<file path="config.mk">
export PLATFORM = asap7
export DESIGN_NAME = sao_deci_offset_dist_flat
export DESIGN_NICKNAME = d
export VERILOG_FILES = /design/src/rtl/sao_deci_pkg.sv /design/src/rtl/sao_deci_offset_dist_if.sv /design/src/rtl/sao_offset_quant.sv /design/src/rtl/sao_deci_offset_dist.sv /design/src/flat_wrapper.sv
export SDC_FILE = /design/constraint.sdc
export NUM_CORES = 1
export LEC_CHECK = 0
export BUFFER_PORTS_ARGS = -buffer_cell BUFx2_ASAP7_75t_R
export CORE_ASPECT_RATIO = 1.2
export CORE_MARGIN = 2.5
export CORE_UTILIZATION = 35
export CORNER = TC
export DETAILED_ROUTE_END_ITERATION = 6
export PLACE_DENSITY = 0.55
export SETUP_SLACK_MARGIN = 40.0
export SLEW_MARGIN = 25
export SYNTH_ARGS = -nofsm -noshare
export SYNTH_HDL_FRONTEND = slang
export SYNTH_SLANG_ARGS = --single-unit
</file>
<file path="constraint.sdc">
# times in ps, capacitances in fF
create_clock -name clk -period 3520 [get_ports clk]
set_clock_uncertainty 15 [all_clocks]
set_input_delay 176 -clock clk [delete_from_list [all_inputs] [get_ports clk]]
set_output_delay 176 -clock clk [all_outputs]
set_load 5 [all_outputs]
</file>
<file path="src/rtl/sao_deci_pkg.sv">
// Shared constants and types for the SAO decision offset/distortion stage.
package sao_deci_pkg;

    localparam int NUM_PIX_CTU_LOG2 = 5;
    localparam int DIFF_CLIP_BIT    = 4;
    localparam int STATE_LEN        = 6;
    localparam int N_CATEGORY       = 4;
    localparam int N_CATEGORY_BO    = 8;
    localparam int N_EO_TYPE        = 4;
    localparam int DIST_LEN         = 21;
    localparam int OFF_MAX          = 7;
    localparam int NUM_ACCU_LEN     = NUM_PIX_CTU_LOG2 * 2 - 1;
    localparam int SUM_W            = NUM_ACCU_LEN + DIFF_CLIP_BIT + 1;
    localparam int NUM_W            = NUM_ACCU_LEN + 1;

    typedef logic        [STATE_LEN-1:0] cnt_t;
    typedef logic signed [3:0]           offset_t;
    typedef logic signed [DIST_LEN-1:0]  dist_t;
    typedef logic signed [SUM_W-1:0]     sum_t;
    typedef logic        [NUM_W-1:0]     num_t;

    // cnt_dc region bounds (exclusive upper ends)
    localparam cnt_t EO_END   = 6'd16;
    localparam cnt_t BO_END   = 6'd24;
    localparam cnt_t MRGL_END = 6'd28;
    localparam cnt_t MRGU_END = 6'd32;
    localparam cnt_t LAST_CNT = 6'd31;

    localparam logic signed [31:0] DIST_MAX = (32'sd1 <<< (DIST_LEN - 1)) - 32'sd1;
    localparam logic signed [31:0] DIST_MIN = -(32'sd1 <<< (DIST_LEN - 1));

    // Clamp a full-width signed value into the distortion range.
    function automatic dist_t sat_dist(input logic signed [31:0] v);
        if (v > DIST_MAX) return dist_t'(DIST_MAX);
        if (v < DIST_MIN) return dist_t'(DIST_MIN);
        return dist_t'(v);
    endfunction

endpackage

</file>
<file path="src/rtl/sao_deci_offset_dist_if.sv">
// Statistics-in / results-out bundle of the offset/distortion stage.
interface sao_deci_offset_dist_if;
    import sao_deci_pkg::*;

    logic    isWorking_deci;
    cnt_t    cnt_dc;
    sum_t    sum_blk_CTU;
    num_t    num_blk_CTU;
    offset_t L_offset [N_CATEGORY];
    offset_t U_offset [N_CATEGORY];

    offset_t eo_offset [N_EO_TYPE][N_CATEGORY];
    offset_t bo_offset [N_CATEGORY_BO];
    dist_t   eo_dist   [N_EO_TYPE];
    dist_t   bo_dist   [N_CATEGORY_BO];
    dist_t   mergeL_dist;
    dist_t   mergeU_dist;
    logic    dist_valid;

    modport master (
        output isWorking_deci, cnt_dc, sum_blk_CTU, num_blk_CTU, L_offset, U_offset,
        input  eo_offset, bo_offset, eo_dist, bo_dist, mergeL_dist, mergeU_dist, dist_valid
    );

    modport slave (
        input  isWorking_deci, cnt_dc, sum_blk_CTU, num_blk_CTU, L_offset, U_offset,
        output eo_offset, bo_offset, eo_dist, bo_dist, mergeL_dist, mergeU_dist, dist_valid
    );
endinterface

</file>
<file path="src/rtl/sao_offset_quant.sv">
// Three-stage restoring divider: mag = min(7, (|sum| + num/2) / num), 0 when num == 0.
module sao_offset_quant
    import sao_deci_pkg::*;
(
    input  logic       clk,
    input  logic       arst_n,
    input  logic       in_vld,
    input  sum_t       sum,
    input  num_t       num,
    output logic [2:0] mag,
    output logic       out_vld
);
    localparam int XW = SUM_W + 1;

    logic [SUM_W-1:0] abs_sum;
    logic [XW-1:0]    x, n8, n4;
    logic [XW-1:0]    r1, r2;
    logic [2:0]       q1, q2;
    num_t             n1, n2;
    logic             d1, d2, v1, v2;

    // Rounded dividend and the two widest divisor multiples for stage 1.
    always_comb begin
        abs_sum = sum[SUM_W-1] ? SUM_W'(-sum) : SUM_W'(sum);
        x       = {1'b0, abs_sum} + {5'b0, num[NUM_W-1:1]};
        n8      = {2'b0, num, 3'b0};
        n4      = {3'b0, num, 2'b0};
    end

    // Stage 1: saturate at 8*num (or zero divisor), else test 4*num.
    always_ff @(posedge clk or negedge arst_n) begin
        if (!arst_n) begin
            v1 <= 1'b0; n1 <= '0; q1 <= '0; d1 <= 1'b0; r1 <= '0;
        end else begin
            v1 <= in_vld;
            n1 <= num;
            if (num == '0) begin
                q1 <= 3'd0; d1 <= 1'b1; r1 <= x;
            end else if (x >= n8) begin
                q1 <= 3'(OFF_MAX); d1 <= 1'b1; r1 <= x;
            end else if (x >= n4) begin
                q1 <= 3'd4; d1 <= 1'b0; r1 <= x - n4;
            end else begin
                q1 <= 3'd0; d1 <= 1'b0; r1 <= x;
            end
        end
    end

    // Stage 2: test 2*num on the remainder.
    always_ff @(posedge clk or negedge arst_n) begin
        if (!arst_n) begin
            v2 <= 1'b0; n2 <= '0; q2 <= '0; d2 <= 1'b0; r2 <= '0;
        end else begin
            v2 <= v1;
            n2 <= n1;
            d2 <= d1;
            if (!d1 && r1 >= {4'b0, n1, 1'b0}) begin
                q2 <= q1 | 3'd2; r2 <= r1 - {4'b0, n1, 1'b0};
            end else begin
                q2 <= q1; r2 <= r1;
            end
        end
    end

    // Stage 3: test num for the final quotient bit.
    always_ff @(posedge clk or negedge arst_n) begin
        if (!arst_n) begin
            out_vld <= 1'b0; mag <= '0;
        end else begin
            out_vld <= v2;
            mag     <= (!d2 && r2 >= {5'b0, n2}) ? (q2 | 3'd1) : q2;
        end
    end
endmodule

</file>
<file path="src/rtl/sao_deci_offset_dist.sv">
// Per-entry SAO offset derivation and distortion accumulation over cnt_dc 0..31.
module sao_deci_offset_dist
    import sao_deci_pkg::*;
(
    input  logic                   clk,
    input  logic                   arst_n,
    sao_deci_offset_dist_if.slave  bus
);
    logic    acc;
    offset_t moff_in;

    logic    s0_vld;
    cnt_t    s0_cnt;
    sum_t    s0_sum;
    num_t    s0_num;
    offset_t s0_moff;

    cnt_t    sb_cnt  [3];
    sum_t    sb_sum  [3];
    num_t    sb_num  [3];
    offset_t sb_moff [3];

    logic [2:0] q_mag;
    logic       q_vld;

    offset_t            o, magx;
    logic signed [31:0] o32, n32, s32, d_full;

    logic  s4_vld;
    cnt_t  s4_cnt;
    dist_t s4_d;

    logic [5:0] seen;
    logic       retire_last;

    // Entry qualification and merge-neighbour offset pick.
    always_comb begin
        acc     = bus.isWorking_deci && (bus.cnt_dc < MRGU_END);
        moff_in = (bus.cnt_dc >= MRGL_END) ? bus.U_offset[bus.cnt_dc[1:0]]
                                           : bus.L_offset[bus.cnt_dc[1:0]];
    end

    // S0: register the incoming entry.
    always_ff @(posedge clk or negedge arst_n) begin
        if (!arst_n) begin
            s0_vld <= 1'b0; s0_cnt <= '0; s0_sum <= '0; s0_num <= '0; s0_moff <= '0;
        end else begin
            s0_vld  <= acc;
            s0_cnt  <= bus.cnt_dc;
            s0_sum  <= bus.sum_blk_CTU;
            s0_num  <= bus.num_blk_CTU;
            s0_moff <= moff_in;
        end
    end

    sao_offset_quant u_quant (
        .clk     (clk),
        .arst_n  (arst_n),
        .in_vld  (s0_vld),
        .sum     (s0_sum),
        .num     (s0_num),
        .mag     (q_mag),
        .out_vld (q_vld)
    );

    // S1-S3: carry entry side information alongside the divider.
    always_ff @(posedge clk or negedge arst_n) begin
        if (!arst_n) begin
            for (int i = 0; i < 3; i++) begin
                sb_cnt[i] <= '0; sb_sum[i] <= '0; sb_num[i] <= '0; sb_moff[i] <= '0;
            end
        end else begin
            sb_cnt[0] <= s0_cnt; sb_sum[0] <= s0_sum; sb_num[0] <= s0_num; sb_moff[0] <= s0_moff;
            for (int i = 1; i < 3; i++) begin
                sb_cnt[i]  <= sb_cnt[i-1];
                sb_sum[i]  <= sb_sum[i-1];
                sb_num[i]  <= sb_num[i-1];
                sb_moff[i] <= sb_moff[i-1];
            end
        end
    end

    // S4 combinational: signed/masked offset and full-width distortion.
    always_comb begin
        magx = offset_t'({1'b0, q_mag});
        o    = '0;
        if (sb_cnt[2] >= BO_END) begin
            o = sb_moff[2];
        end else if (sb_cnt[2] >= EO_END) begin
            o = sb_sum[2][SUM_W-1] ? -magx : magx;
        end else if (!sb_cnt[2][1]) begin
            o = (!sb_sum[2][SUM_W-1] && sb_sum[2] != '0) ? magx : '0;
        end else begin
            o = sb_sum[2][SUM_W-1] ? -magx : '0;
        end
        o32    = 32'(o);
        n32    = 32'(sb_num[2]);
        s32    = 32'(sb_sum[2]);
        d_full = n32 * o32 * o32 - 32'sd2 * o32 * s32;
    end

    // S4: register distortion and publish the derived offsets.
    always_ff @(posedge clk or negedge arst_n) begin
        if (!arst_n) begin
            s4_vld <= 1'b0; s4_cnt <= '0; s4_d <= '0;
            for (int t = 0; t < N_EO_TYPE; t++)
                for (int c = 0; c < N_CATEGORY; c++)
                    bus.eo_offset[t][c] <= '0;
            for (int b = 0; b < N_CATEGORY_BO; b++)
                bus.bo_offset[b] <= '0;
        end else begin
            s4_vld <= q_vld;
            s4_cnt <= sb_cnt[2];
            s4_d   <= sat_dist(d_full);
            if (q_vld && sb_cnt[2] < EO_END)
                bus.eo_offset[sb_cnt[2][3:2]][sb_cnt[2][1:0]] <= o;
            else if (q_vld && sb_cnt[2] < BO_END)
                bus.bo_offset[sb_cnt[2][2:0]] <= o;
        end
    end

    // S5: accumulate per class, count retirements, and flag a complete set.
    always_ff @(posedge clk or negedge arst_n) begin
        if (!arst_n) begin
            for (int t = 0; t < N_EO_TYPE; t++) bus.eo_dist[t] <= '0;
            for (int b = 0; b < N_CATEGORY_BO; b++) bus.bo_dist[b] <= '0;
            bus.mergeL_dist <= '0;
            bus.mergeU_dist <= '0;
            bus.dist_valid  <= 1'b0;
            seen            <= '0;
            retire_last     <= 1'b0;
        end else begin
            bus.dist_valid <= retire_last && (seen == 6'd32);
            retire_last    <= s4_vld && (s4_cnt == LAST_CNT);
            if (s4_vld) begin
                // cnt 0 starts a new set; a duplicate or missing entry leaves seen != 32
                if (s4_cnt == '0)        seen <= 6'd1;
                else if (seen != 6'h3f)  seen <= seen + 6'd1;

                if (s4_cnt < EO_END) begin
                    if (s4_cnt[1:0] == 2'd0)
                        bus.eo_dist[s4_cnt[3:2]] <= s4_d;
                    else
                        bus.eo_dist[s4_cnt[3:2]] <= sat_dist(32'(bus.eo_dist[s4_cnt[3:2]]) + 32'(s4_d));
                end else if (s4_cnt < BO_END) begin
                    bus.bo_dist[s4_cnt[2:0]] <= s4_d;
                end else if (s4_cnt < MRGL_END) begin
                    if (s4_cnt[1:0] == 2'd0) bus.mergeL_dist <= s4_d;
                    else bus.mergeL_dist <= sat_dist(32'(bus.mergeL_dist) + 32'(s4_d));
                end else begin
                    if (s4_cnt[1:0] == 2'd0) bus.mergeU_dist <= s4_d;
                    else bus.mergeU_dist <= sat_dist(32'(bus.mergeU_dist) + 32'(s4_d));
                end
            end
        end
    end
endmodule

</file>
<file path="src/flat_wrapper.sv">
// flat-port wrapper written by rule: the top's interface ports become plain ports
module sao_deci_offset_dist_flat import sao_deci_pkg::*;
  (clk, arst_n, bus_isWorking_deci, bus_cnt_dc, bus_sum_blk_CTU, bus_num_blk_CTU, bus_L_offset, bus_U_offset, bus_eo_offset, bus_bo_offset, bus_eo_dist, bus_bo_dist, bus_mergeL_dist, bus_mergeU_dist, bus_dist_valid);
  sao_deci_offset_dist_if bus_i ();
  input  logic clk;
  input  logic arst_n;
  input wire logic [$bits(bus_i.isWorking_deci)-1:0] bus_isWorking_deci;
  input wire logic [$bits(bus_i.cnt_dc)-1:0] bus_cnt_dc;
  input wire logic [$bits(bus_i.sum_blk_CTU)-1:0] bus_sum_blk_CTU;
  input wire logic [$bits(bus_i.num_blk_CTU)-1:0] bus_num_blk_CTU;
  input wire logic [$bits(bus_i.L_offset)-1:0] bus_L_offset;
  input wire logic [$bits(bus_i.U_offset)-1:0] bus_U_offset;
  output wire logic [$bits(bus_i.eo_offset)-1:0] bus_eo_offset;
  output wire logic [$bits(bus_i.bo_offset)-1:0] bus_bo_offset;
  output wire logic [$bits(bus_i.eo_dist)-1:0] bus_eo_dist;
  output wire logic [$bits(bus_i.bo_dist)-1:0] bus_bo_dist;
  output wire logic [$bits(bus_i.mergeL_dist)-1:0] bus_mergeL_dist;
  output wire logic [$bits(bus_i.mergeU_dist)-1:0] bus_mergeU_dist;
  output wire logic [$bits(bus_i.dist_valid)-1:0] bus_dist_valid;
  assign bus_i.isWorking_deci = bus_isWorking_deci;
  assign bus_i.cnt_dc = bus_cnt_dc;
  assign bus_i.sum_blk_CTU = bus_sum_blk_CTU;
  assign bus_i.num_blk_CTU = bus_num_blk_CTU;
  assign bus_i.L_offset = {>>{bus_L_offset}};
  assign bus_i.U_offset = {>>{bus_U_offset}};
  assign bus_eo_offset = {>>{bus_i.eo_offset}};
  assign bus_bo_offset = {>>{bus_i.bo_offset}};
  assign bus_eo_dist = {>>{bus_i.eo_dist}};
  assign bus_bo_dist = {>>{bus_i.bo_dist}};
  assign bus_mergeL_dist = bus_i.mergeL_dist;
  assign bus_mergeU_dist = bus_i.mergeU_dist;
  assign bus_dist_valid = bus_i.dist_valid;
  sao_deci_offset_dist u_core (.clk(clk), .arst_n(arst_n), .bus(bus_i));
endmodule
</file>
Word level (Yosys, flattened, before mapping)
Cells that the tools add are included.
Word-level totals
  bits in registers: 607
  input bits: 65
  output and inout bits: 391
  word-level logic and storage cells: 262
Operators by class
  add/subtract/negate cells: 11
  multiply operators: 3
  $lt $le $gt $ge: 32
  equality and inequality tests: 3
  muxes and demuxes: 105
  bitwise operators: 10
  reductions and logical operators: 27
Operators with widths (count)
  $mux 21: 25
  $bwmux 168: 1
  $bwmux 84: 2
  $gt 32x21->1 const B: 4
  $lt 32x21->1 const B: 4
  $mux 84: 1
  $add 21x21->22: 3
  $bwmux 64: 1
  $demux 21 s3: 1
  $mux 15: 4
  $mux 4: 12
  $bmux 21 s2: 1
  $demux 21 s2: 1
  $mux 1: 41
  $bwmux 32: 1
  $demux 16 s2: 1
  $sub 32x32->32: 1
  $lt 6x5->1 const B: 5
  $mul 15x4->19: 1
  $ge 6x5->1 const B: 3
  $mul 4x14->18: 1
  $bmux 4 s2: 2
  $mux 16: 1
  $add 14x9->15: 1
  other kinds (37): 73

Depth between registers and ports, before layout
Gate-level depths: netlist of run 1.
  word-level depth: 21
  gate-level depth with buffers: 45
  gate-level depth less buffers: 42

By module
Synthesis of run 1 repeated with hierarchy kept, for this count alone.
Second synthesis, totals
  cells, all modules: 4042
  area, all modules: 556.898 sq um
Modules (own cells, without submodules)
  sao_deci_offset_dist: times used 1, cells an instance 3553, area an instance 487.730 sq um, sequential area each 206.599 sq um
  sao_offset_quant: times used 1, cells an instance 489, area an instance 69.168 sq um, sequential area each 23.124 sq um

Worst setup path after synthesis of run 1
Ideal clock, no wire load.
  path type: register to register
  start point: register u_core.sb_sum (netlist bit u_core.s32[10])
  end point: register u_core.s4_d[19]
  setup time: 8.4 ps
  arrival: 1499.4 ps
  required time: 3496.6 ps
  setup slack: 1997.2 ps
  stages on the path, launching flop included: 45
  path buffers: 5
  clock period less this slack: 1522.8 ps
  cells stage by stage: DFFASRHQNx1 -> AND4x1 -> NAND3x1 -> OAI21x1 -> AO21x1 -> AO22x1 -> BUFx2 -> BUFx2 -> BUFx2 -> NOR2x1 -> FAx1 -> INVx1 -> FAx1 -> FAx1 -> AND2x2 -> FAx1 -> OA21x2 -> OA21x2 -> [9 not listed] -> FAx1 -> INVx1 -> FAx1 -> XNOR2x2 -> OR2x2 -> NAND2x1 -> AND3x1 -> AOI211x1 -> MAJx2 -> MAJx2 -> MAJx2 -> MAJx2 -> NAND2x1 -> AO21x1 -> FAx1 -> BUFx2 -> BUFx2 -> AO22x2
Between the ends
  longest elaborated chain between the ends: 14
  elaborated cells between the ends (all ways): 18
  those cells by class: add/sub: 1; mul: 3; order compare: 2; mux: 10; reduce/logical: 2
Ends and longest elaborated chain
  from (decl): RTL line sao_deci_offset_dist.sv:19  | sum_t sb_sum [3];
  from (signal, indexed assignment): RTL line sao_deci_offset_dist.sv:76  | sb_sum[i] <= sb_sum[i-1];
  $reduce_bool 14->1: RTL line sao_deci_offset_dist.sv:92  | o = (!sb_sum[2][SUM_W-1] && sb_sum[2] != '0) ? magx : '0;
  $logic_and 1x1->1: RTL line sao_deci_offset_dist.sv:92
  $mux 3: RTL line sao_deci_offset_dist.sv:92
  $mux 4: RTL line sao_deci_offset_dist.sv:91  | end else if (!sb_cnt[2][1]) begin
  $mux 4: RTL line sao_deci_offset_dist.sv:89  | end else if (sb_cnt[2] >= EO_END) begin
  $mux 4: RTL line sao_deci_offset_dist.sv:87  | if (sb_cnt[2] >= BO_END) begin
  $mul 11x4->15: RTL line sao_deci_offset_dist.sv:99  | d_full = n32 * o32 * o32 - 32'sd2 * o32 * s32;
  $mul 15x4->19: RTL line sao_deci_offset_dist.sv:99
  $sub 32x32->32 (*): RTL line sao_deci_offset_dist.sv:99
  $lt 32x21->1: RTL line sao_deci_pkg.sv:35  | if (v < DIST_MIN) return dist_t'(DIST_MIN);
  $mux 1 (2 in series): RTL line sao_deci_pkg.sv:35
  $mux 21: RTL line sao_deci_pkg.sv:36  | return dist_t'(v);
  $mux 21 (*): RTL line sao_deci_pkg.sv:35
  to (signal assigned): RTL line sao_deci_offset_dist.sv:114  | s4_d <= sat_dist(d_full);
  to (decl): RTL line sao_deci_offset_dist.sv:31  | dist_t s4_d;
Mark *: on every way between the ends. The rest lies on a longest branch, timed or not. The select of a mux whose other input is x is not followed.
A chain may end at the register's enable or synchronous reset.

Final worst setup path of run 1
  start point: register u_core.sb_cnt[4] (netlist bit)
  end point: register u_core.s4_d[1]
Between the ends
  longest elaborated chain between the ends: 11
  elaborated cells between the ends (all ways): 16
  those cells by class: add/sub: 1; mul: 3; order compare: 4; mux: 8
Ends and longest elaborated chain
  from (decl): RTL line sao_deci_offset_dist.sv:18  | cnt_t sb_cnt [3];
  from (signal, indexed assignment): RTL line sao_deci_offset_dist.sv:75  | sb_cnt[i] <= sb_cnt[i-1];
  $ge 6x5->1: RTL line sao_deci_offset_dist.sv:89
  $mux 4: RTL line sao_deci_offset_dist.sv:89
  $mux 4 (*): RTL line sao_deci_offset_dist.sv:87
  $mul 11x4->15: RTL line sao_deci_offset_dist.sv:99
  $mul 15x4->19: RTL line sao_deci_offset_dist.sv:99
  $sub 32x32->32 (*): RTL line sao_deci_offset_dist.sv:99
  $lt 32x21->1: RTL line sao_deci_pkg.sv:35
  $mux 1 (2 in series): RTL line sao_deci_pkg.sv:35
  $mux 21: RTL line sao_deci_pkg.sv:36
  $mux 21 (*): RTL line sao_deci_pkg.sv:35
Marked as above.

==> flow_summary.json, run 1 <==
{
  "r2r_end": "u_core.s4_d[1]",
  "fp.dieW_um": 41.5,
  "dieArea_um2": 2030,
  "p_leak_nw": 433,
  "grtUsagem4_pct": 2.80,
  "drc": 0,
  "cpMostUsedCell": "FAx1",
  "grt_pass1_vias": 33126,
  "layout.nets": 5109,
  "crit_path_top_delay_cell": "FAx1",
  "r2r_cells": 40,
  "whs_path_depth": 1,
  "drt-pass1-iter-count": 6,
  "row_count": 161,
  "wl_per_cell_um": 2.66,
  "grt_overflow": 0,
  "synth_common_cells": "695 x INVx1, 604 x DFFASRHQNx1, 409 x NAND2x1",
  "core-area_um2": 1580,
  "fin_area_um2": 639,
  "postCtsHoldBufs": 0,
  "worstSetupStartpointType": "flip-flop",
  "rsz0062_at_grt": "no",
  "grt_start_max_net_pins": 108,
  "r2r_setup_slack_ps": 1889,
  "seq_area_um2": 229,
  "drt_iter0_drc": 817,
  "clkLatencyLatePin_ps": 92,
  "async_flop_share_pct": 100,
  "endpoint_kind": "flip-flop",
  "drv_slew": 0,
  "routabilityCongestion": 0.570,
  "diodes": 0,
  "cts_setup_buffers": 0,
  "path_clk_slew_ps": 15,
  "synthDistinctLibCells": 49,
  "hold_viol_final": 0,
  "yosys.area.top_type": "DFFASRHQNx1",
  "clock_sinks": 604,
  "path_max_fanout": 34,
  "min_from": "u_core.u_quant.q2[1]",
  "initial_core_util_pct": 35.3,
  "min_to": "u_core.u_quant.mag[1]",
  "die_h_um": 48.8,
  "criticalPathCategory": "flip-flop to flip-flop",
  "slew_headroom_pct": 32.0,
  "post-route-min-period_ps": 1631,
  "use_m2_pct": 17.4,
  "syn_area_um2": 560,
  "worstPathArrival_ps": 1693,
  "cts_tree": "built",
  "syn_area_per_cell_um2": 0.139,
  "synth-seq-cells": 604,
  "syn_inst": 4014,
  "cts-root-buf": "BUFx16f",
  "hp-class": "flip-flop to flip-flop",
  "r2r_start": "u_core.sb_cnt[4]",
  "cts_buffers": 36,
  "routed_wl_um": 14300,
  "vdd_drop_max_uv": 2230,
  "ant_nets": 0,
  "clock_path_buffers": 3,
  "finalSetupViolCount": 0,
  "num_io_pins": 456,
  "placed_area_um2": 619,
  "synth-main-ff-cell": "DFFASRHQNx1",
  "fmax_mhz": 613,
  "worstPathRequired_ps": 3583,
  "yosys_warnings": 1,
  "multiInputGateArea_um2": 283,
  "track_usage_pct": 8.18,
  "synth_top_area_share_pct": 40.9,
  "htreeDepth": 2,
  "post-synth-top-count-cell": "INVx1",
  "vias_per_cell": 7.02,
  "syn2layout_area_growth_pct": 14.2,
  "slowest_delay_ps": 133,
  "final.setup.tns_ps": 0,
  "grtUsagem3_pct": 17.8,
  "outcome": "finished, final reports clean",
  "grt-busiest-layer": "M3",
  "grt_pass1_wl_um": 20800,
  "cap_violations": 0,
  "post-route-period-util_pct": 46.3,
  "hpwl_um": 11000,
  "fill_cells": 8045,
  "power.density_nw_per_um2": 2440,
  "tightest_slew_ps": 218,
  "drive_above_1_share_pct": 35.7,
  "io_buffers": 455,
  "vias": 37690,
  "yosys-top-cells-area": "DFFASRHQNx1 41%, OA21x2 6.9%, NAND2x1 6.4%",
  "synth-seq-area-share_pct": 40.9,
  "ctsResizeCount": 0
}
-- final cells by class --
class	count	share of cell area [%]
Clock buffer	48	2.71
Clock inverter	16	0.294
Inverter	696	4.76
Multi-Input combinational cell	2489	44.3
Sequential cell	604	35.8
Tap cell	403	1.84
Tie cell	604	4.13
Timing Repair Buffer	511	6.18
-- routing by layer --
| layer | routed length (um) | part of all wire (%) |
|---|---|---|
| M3 | 7320 | 51 |
| M2 | 5190 | 36 |
| M5 | 461 | 3.2 |
| M6 | 0 | 0 |
| M4 | 1320 | 9.2 |
| M7 | 0 | 0 |
-- where the power goes --
group | leakage, nW | internal, mW | switching [mW]
logic | 302 | 0.551 | 0.555
registers | 101 | 0.228 | 0.0377
clock network | 30.0 | 0.113 | 0.0776
-- registers in the layout (all words and copies together) (netlist names), 12 cells and up --
| signal | count |
|---|---|
| u_core.bus.bo_dist | 168 |
| u_core.bus.mergeL_dist | 21 |
| u_core.s4_d | 21 |
| u_core.u_quant.r1 | 14 |
| u_core.s32 | 14 |
| u_core.bus.mergeU_dist | 21 |
| u_core.sb_num | 20 |
| u_core.bus.bo_offset | 32 |
| u_core.s0_sum | 14 |
| u_core.bus.eo_offset | 64 |
| u_core.sb_sum | 28 |
| u_core.sb_moff | 12 |
| u_core.bus.eo_dist | 84 |
| u_core.sb_cnt | 18 |
| u_core.u_quant.r2 | 14 |
-- cell families (layout without fill, tap and decap cells) --
kind of cell / after synthesis / in the layout / synth area share [%]
adders and majority gates: 193 / 193 / 5.85
DFF: 604 / 604 / 40.9
and+or+nand+nor: 1078 / 1078 / 17.2
buffers and inverters: 920 / 1271 / 8.50
xor gates and xnor gates: 243 / 243 / 7.00
other: 1 / 604 / 0.00782
AOI/OAI and AO/OA: 975 / 975 / 20.5
-- cells in the final DEF (no fill, tap or decap), drive strengths merged, types with 104 or more instances in the layout --
cell type / instances
AND2: 163
AO21: 208
BUF: 559
DFFASRHQN: 604
INV: 711
NAND2: 409
NOR2: 185
OA21: 379
OA211: 110
OR3: 104
TIEHI: 604
XNOR2: 189
-- how the worst max path moves through the flow --
stage / start / endpoint / cells after the start
4_1_cts: u_core.sb_cnt[5] / u_core.s4_d[1] / 37
2_1_floorplan: u_core.s32[10] / u_core.s4_d[19] / 44
6_report: u_core.sb_cnt[4] / u_core.s4_d[1] / 40
3_5_place_dp: u_core.sb_cnt[5] / u_core.s4_d[1] / 37
5_1_grt: u_core.sb_cnt[5] / u_core.s4_d[1] / 37
3_3_place_gp: u_core.sb_cnt[4] / u_core.s4_d[0] / 36
-- worst max-delay path: cells and delay by family (launching register included) --
family / cells / cell delay (ps)
fa+ha+maj: 15 / 714
compound gates: 8 / 258
simple gates: 7 / 201
buf+inv: 7 / 198
xor+xnor: 3 / 136
flops: 1 / 79
-- metrics by stage --
step | setup slack [ps] | util, % | instances | hold WS [ps] | total power [mW]
floorplan | 1997 | - | 4617 | 31.6 | 1.25
finish | 1889 | 40.3 | 5371 | 28.0 | 1.56
CTS | 1877 | 40.3 | 5366 | 26.5 | 1.57
detailed placement | 1887 | 39.0 | 5302 | 32.0 | 1.38
global route | 1796 | 40.3 | 5371 | 27.0 | 1.63
global placement | 1854 | 39.0 | 5298 | 31.7 | 1.37
No activity file was read; power rests on OpenSTA's default activity.
==> run 2: changes to the inputs <==
--- a/config.mk
+++ b/config.mk
@@ -5,6 +5,7 @@
 export SDC_FILE = /design/constraint.sdc
 export NUM_CORES = 1
 export LEC_CHECK = 0
+export ABC_AREA = 1
 export BUFFER_PORTS_ARGS = -buffer_cell BUFx2_ASAP7_75t_R
 export CORE_ASPECT_RATIO = 1.2
 export CORE_MARGIN = 2.5
==> constraint.sdc (replaced) <==
# times in ps, capacitances in fF
create_clock -name clk -period 1539 [get_ports clk]
set_clock_uncertainty 15 [all_clocks]
set_input_delay 76.95 -clock clk [delete_from_list [all_inputs] [get_ports clk]]
set_output_delay 76.95 -clock clk [all_outputs]
set_load 5 [all_outputs]
==> run 2 against run 1 <==
Effect of this change: power is 130% higher; sequential power is 130% higher; die area is 5.0% lower; first-iteration DRC count is 14% lower; non-clock buffer count is 92 higher; routed wire length is 8.1% lower; clock power is 86% higher; maximum frequency is 14% higher; global-route usage is 0.15 points lower; cell area is 4.0% lower; critical path type unchanged.
==> flow_summary.json, run 2 <==
{
  "final_cells": 5421,
  "dieArea_um2": 1920,
  "core-area_um2": 1490,
  "r2r_end": "u_core.s4_d[0]",
  "ant_nets": 0,
  "min_from": "bus_num_blk_CTU[0]",
  "final_common_cell": "INVx1",
  "fmax_mhz": 701,
  "rsz0062_at_grt": "no",
  "r2r_start": "u_core.s32[10]",
  "routed_wl_um": 13100,
  "mostFrequentLayoutCells": "801 x INVx1, 650 x NOR2x1, 604 x DFFASRHQNx1, 604 x TIEHIx1, 565 x BUFx2",
  "layout.nets": 5174,
  "initial_core_util_pct": 35.4,
  "slew_headroom_pct": 30.2,
  "wl_per_cell_um": 2.42,
  "hp-class": "primary input to flip-flop",
  "routabilityCongestion": 0.565,
  "fin_util_pct": 41.2,
  "finalSetupViolCount": 0,
  "hold-worst-slack_ps": 14.3,
  "drv_slew": 0,
  "grt_pass1_wl_um": 19400,
  "outcome": "finished, final reports clean",
  "tightest_slew_ps": 223,
  "synth_top_area_share_pct": 43.4,
  "grt_pass1_vias": 32373,
  "clkLatencyLatePin_ps": 101,
  "syn2layout_area_growth_pct": 16.2,
  "top_regs": "u_core.bus.bo_dist: 168 flops, u_core.bus.eo_dist: 84 flops, u_core.bus.eo_offset: 64 flops",
  "cap_violations": 0,
  "vdd_drop_max_uv": 6090,
  "synthDistinctLibCells": 46,
  "worstPathRequired_ps": 1597,
  "regMostFlops": "u_core.bus.bo_dist",
  "vias_per_cell": 6.50,
  "htreeDepth": 2,
  "drt-pass1-iter-count": 4,
  "final.setup.tns_ps": 0,
  "fp.dieW_um": 40.5,
  "slowest_delay_ps": 83,
  "hpwl_um": 10200,
  "synth_common_cells": "802 x INVx1, 651 x NOR2x1, 604 x DFFASRHQNx1",
  "diodes": 0,
  "power.density_nw_per_um2": 5920,
  "syn_area_um2": 528,
  "yosys-top-cells-area": "DFFASRHQNx1 43%, NOR2x1 11%, INVx1 6.6%",
  "r2r_cells": 44,
  "num_io_pins": 456,
  "post-route-min-period_ps": 1427,
  "cts_tree": "built",
  "finalPower_mw": 3.63,
  "path_delay_family": "adder cells",
  "endpoint_kind": "flip-flop",
  "track_usage_pct": 8.03,
  "largest_register_ffs": 168,
  "synth-main-ff-cell": "DFFASRHQNx1",
  "criticalPathCategory": "flip-flop to flip-flop",
  "synth-seq-cells": 604,
  "whs_path_depth": 4,
  "synth-seq-area-share_pct": 43.4,
  "hold_viol_final": 0,
  "grt_start_max_net_pins": 104,
  "post-route-period-util_pct": 92.7,
  "syn_area_per_cell_um2": 0.134,
  "yosys.area.top_type": "DFFASRHQNx1",
  "drive_above_1_share_pct": 24.6,
  "dpl.cell_count": 5250,
  "async_flop_share_pct": 100,
  "path_clk_slew_ps": 16,
  "die_h_um": 47.5,
  "clock_path_buffers": 3,
  "worstPathArrival_ps": 1485,
  "syn_inst": 3930,
  "grt_overflow": 0,
  "vias": 35228,
  "post-synth-top-count-cell": "INVx1",
  "r2r_setup_slack_ps": 112,
  "crit_path_top_delay_cell": "FAx1",
  "critPathBufInv": 10,
  "p_leak_nw": 403,
  "path_max_fanout": 29,
  "io_buffers": 455,
  "min_to": "u_core.s0_num[0]",
  "clock_sinks": 604,
  "cts-root-buf": "BUFx8",
  "yosys_warnings": 1,
  "drt_iter0_drc": 706,
  "cpMostUsedCell": "FAx1",
  "worstSetupStartpointType": "flip-flop",
  "drc": 0,
  "row_count": 156,
  "cts_buffers": 36
}
run 2: cell types whose count changed in the layout (fill, tap and decap cells not counted), moves of 71 or more:
| cell | delta |
|---|---|
| NAND2x1 | -239 |
| XNOR2x2 | -131 |
| OR2x2 | -78 |
| INVx1 | +106 |
| OA21x2 | -260 |
| AO21x1 | +172 |
| OR3x1 | -81 |
| NOR2x1 | +465 |
| BUFx2 | +106 |
| OA31x2 | -71 |
| AOI21x1 | +153 |
| XOR2x2 | +105 |
| MAJx2 | -78 |
| OA211x2 | -106 |
run 2: what timing repair did:
| action | CTS | global route |
|---|---|---|
| hold endpoints to repair | 121 | 0 |
| setup buffers | 0 | 3 |
| endpoints found under the setup margin | 0 | 12 |
| hold buffers | 104 | 0 |
run 2: kinds of logic after synthesis:
logic type,Yosys count,share of synthesized area [%]
and+or+nand+nor,1135,19.1
buffers and inverters,979,9.21
AOI/OAI and AO/OA,890,17.8
DFF,604,43.4
xor gates and xnor gates,206,6.26
adders and majority gates,115,4.27
other,1,0.00829
run 2: final cells by class:
| cell class | count | area [um2] |
|---|---|---|
| tie | 604 | 26.4 |
| timing repair buffer | 603 | 46.1 |
| multi-input combinational | 2346 | 250 |
| clock buffer | 54 | 13.6 |
| tap | 391 | 11.4 |
| inverter | 812 | 35.8 |
| clock inverter | 7 | 0.948 |
| sequential | 604 | 229 |
| fill | 7657 | 876 |
run 2: worst max-delay path by stage:
| stage | slack, ps | cells after the start | to | from |
|---|---|---|---|---|
| 5_1_grt | 42 | 44 | u_core.s4_d[0] | u_core.s32[12] |
| 4_1_cts | 55 | 41 | u_core.s4_d[14] | u_core.s32[12] |
| 6_report | 112 | 44 | u_core.s4_d[0] | u_core.s32[10] |
| 3_3_place_gp | 79 | 41 | u_core.s4_d[14] | u_core.s32[10] |
| 3_5_place_dp | 63 | 41 | u_core.s4_d[14] | u_core.s32[12] |
| 2_1_floorplan | 93 | 44 | u_core.s4_d[17] | u_core.s32[9] |
run 2: where the power goes:
part | switching, mW | leakage [nW] | internal, mW
Clock | 0.167 | 21.8 | 0.185
Sequential | 0.0796 | 100 | 0.531
Combinational | 1.47 | 281 | 1.20
run 2: per-layer routing:
| layer | wire length (um) | vias to the layer above | GRT usage, % |
|---|---|---|---|
| M2 | 4570 | 20186 | 16.1 |
| M1 | - | 13339 | - |
| M5 | 423 | 0 | 1.54 |
| M3 | 7110 | 1370 | 18.5 |
| M6 | 0 | 0 | 0 |
| M7 | 0 | - | 0 |
| M4 | 1030 | 333 | 2.45 |
run 2: stage by stage:
step / instance area (um2) / setup slack, ps
2_1_floorplan: 554 / 92.6
3_3_place_gp: 589 / 79.0
3_5_place_dp: 590 / 63.1
4_1_cts: 612 / 55.4
5_1_grt: 613 / 41.8
6_report: 613 / 112
run 2: worst register-to-register path: cells and delay by family (launching register included):
| family | cells | stage delay, ps |
|---|---|---|
| adders and majority gates | 11 | 473 |
| buffers and inverters | 10 | 284 |
| and+or+nand+nor | 10 | 276 |
| AOI/OAI and AO/OA | 12 | 239 |
| DFF | 1 | 81 |
| xor gates and xnor gates | 1 | 36 |
==> run 3: changes to the inputs <==
--- a/config.mk
+++ b/config.mk
@@ -5,7 +5,7 @@
 export SDC_FILE = /design/constraint.sdc
 export NUM_CORES = 1
 export LEC_CHECK = 0
-export ABC_AREA = 1
+export ABC_AREA = 0
 export BUFFER_PORTS_ARGS = -buffer_cell BUFx2_ASAP7_75t_R
 export CORE_ASPECT_RATIO = 1.2
 export CORE_MARGIN = 2.5
==> run 3 against run 2 <==
Effect of this change: cell count is 1.3% higher; clock power increased by 20%; die area grew 5.3%; clock-buffer cell count decreased by 9; first-iteration DRC count rose by 6.5%; sequential power shrank 0.8%; global-route usage rose by 0.14 points; register-to-register slack got worse by 24 ps; combinational power decreased by 2%; cell area up 5.6%; largest cell class unchanged.
==> flow_summary.json, run 3 (synthesized netlist as in run 1, its figures left out) <==
{
  "vias": 38534,
  "drv_slew": 0,
  "crit_path_top_delay_cell": "DFFASRHQNx1",
  "num_io_pins": 456,
  "grt_start_max_net_pins": 127,
  "r2r_setup_slack_ps": 88,
  "cts_buffers": 36,
  "clkLatencyLatePin_ps": 89,
  "hp-class": "primary input to async pin",
  "row_count": 161,
  "drt-pass1-iter-count": 4,
  "rsz0062_at_grt": "no",
  "initial_core_util_pct": 35.3,
  "clock_sinks": 604,
  "grt_pass1_wl_um": 20800,
  "worstPathArrival_ps": 1515,
  "core-area_um2": 1580,
  "fp.dieW_um": 41.5,
  "mostFrequentLayoutCells": "695 x INVx1, 604 x DFFASRHQNx1, 604 x TIEHIx1",
  "ant_nets": 0,
  "track_usage_pct": 8.18,
  "top_regs": "u_core.bus.bo_dist: 168 flops, u_core.bus.eo_dist: 84 flops, u_core.bus.eo_offset: 64 flops",
  "path_clk_slew_ps": 16,
  "grt_pass1_vias": 34428,
  "drt_iter0_drc": 752,
  "slew_headroom_pct": 25.7,
  "clock_path_buffers": 3,
  "cts_tree": "built",
  "dieArea_um2": 2030,
  "post-route-min-period_ps": 1451,
  "layout.nets": 5232,
  "final.setup.tns_ps": 0,
  "routed_wl_um": 14300,
  "finalPower_mw": 3.64,
  "vias_per_cell": 7.02,
  "fmax_mhz": 689,
  "tightest_slew_ps": 238,
  "hpwl_um": 10800,
  "fin_util_pct": 40.9,
  "wl_per_cell_um": 2.60,
  "power.density_nw_per_um2": 5620,
  "cts-root-buf": "BUFx16f",
  "endpoint_kind": "flip-flop",
  "cap_violations": 0,
  "outcome": "finished, final reports clean",
  "post-route-period-util_pct": 94.3,
  "grt_overflow": 0,
  "regMostFlops": "u_core.bus.bo_dist",
  "vdd_drop_max_uv": 5460,
  "routabilityCongestion": 0.567,
  "io_buffers": 455,
  "largest_register_ffs": 168,
  "diodes": 0,
  "htreeDepth": 2,
  "hold_viol_final": 0,
  "path_max_fanout": 19,
  "finalSetupViolCount": 0,
  "syn2layout_area_growth_pct": 15.8,
  "slowest_delay_ps": 86,
  "drive_above_1_share_pct": 37.2,
  "worstPathRequired_ps": 1602,
  "p_leak_nw": 442,
  "final_common_cell": "INVx1",
  "criticalPathCategory": "flip-flop to flip-flop",
  "drc": 0,
  "worstSetupStartpointType": "flip-flop",
  "die_h_um": 48.8
}
-- run 3: cell types whose count changed in the layout (fill, tap and decap cells not counted), moves of 106 or more --
cell     change
NOR2x1     -465
OA21x2     +260
NAND2x1    +239
AO21x1     -172
AOI21x1    -153
XNOR2x2    +131
INVx1      -106
OA211x2    +106
-- run 3: worst paths after layout --
check | from | to | cells after the start
worst min-delay path | arst_n | u_core.s0_sum[3] | 3
worst max-delay path | u_core.s32[0] | u_core.s4_d[1] | 38
max in group asynchronous | arst_n | u_core.bus.bo_dist[114] | 6
min in group clk | u_core.sb_sum[20] | u_core.s32[6] | 1
worst max register to register | u_core.s32[0] | u_core.s4_d[1] | 38
worst min register to register | u_core.sb_sum[20] | u_core.s32[6] | 1
-- run 3: power breakdown --
group,leakage (nW),total [mW],switching [mW],internal [mW]
Combinational,311,2.61,1.29,1.32
Clock,28.7,0.424,0.178,0.246
Sequential,101,0.606,0.0840,0.522
-- run 3: final cells by class --
| type | count | area [um2] |
|---|---|---|
| clock buffer | 45 | 16.4 |
| clock inverter | 18 | 2.00 |
| fill | 8027 | 937 |
| inverter | 696 | 30.5 |
| multi-input combinational | 2489 | 283 |
| sequential | 604 | 229 |
| tap | 403 | 11.8 |
| tie | 604 | 26.4 |
| timing repair buffer | 634 | 48.8 |
-- run 3: critical path, delay by kind of cell (launching register included) --
family          cells  cell delay, ps
fa+ha+maj          10             484
compound gates     14             406
simple gates       10             322
flops               1              86
xor+xnor            2              67
buf+inv             2              50
-- run 3: repair_timing --
action                                  in CTS  in global routing
hold buffers                                93                  0
endpoints found under the setup margin      21                 21
pin swaps                                    4                  6
resized for setup                            0                  1
setup buffers                                5                 18
hold endpoints to repair                   100                  0
-- run 3: per-layer routing --
metal	wire [um]	global-route usage, %
M2	5060	16.9
M3	7690	18.7
M4	1010	1.98
M5	520	1.72
M6	0	0
M7	0	0
-- run 3: per-stage QoR --
step	cell area (um2)	setup WS (ps)	hold WS (ps)	cells
floorplan	586	40.4	31.6	4617
global placement	619	36.9	31.6	5308
detailed placement	620	11.2	31.9	5313
CTS	646	50.0	3.46	5474
global route	648	37.3	10.5	5493
finish	648	87.5	16.3	5493
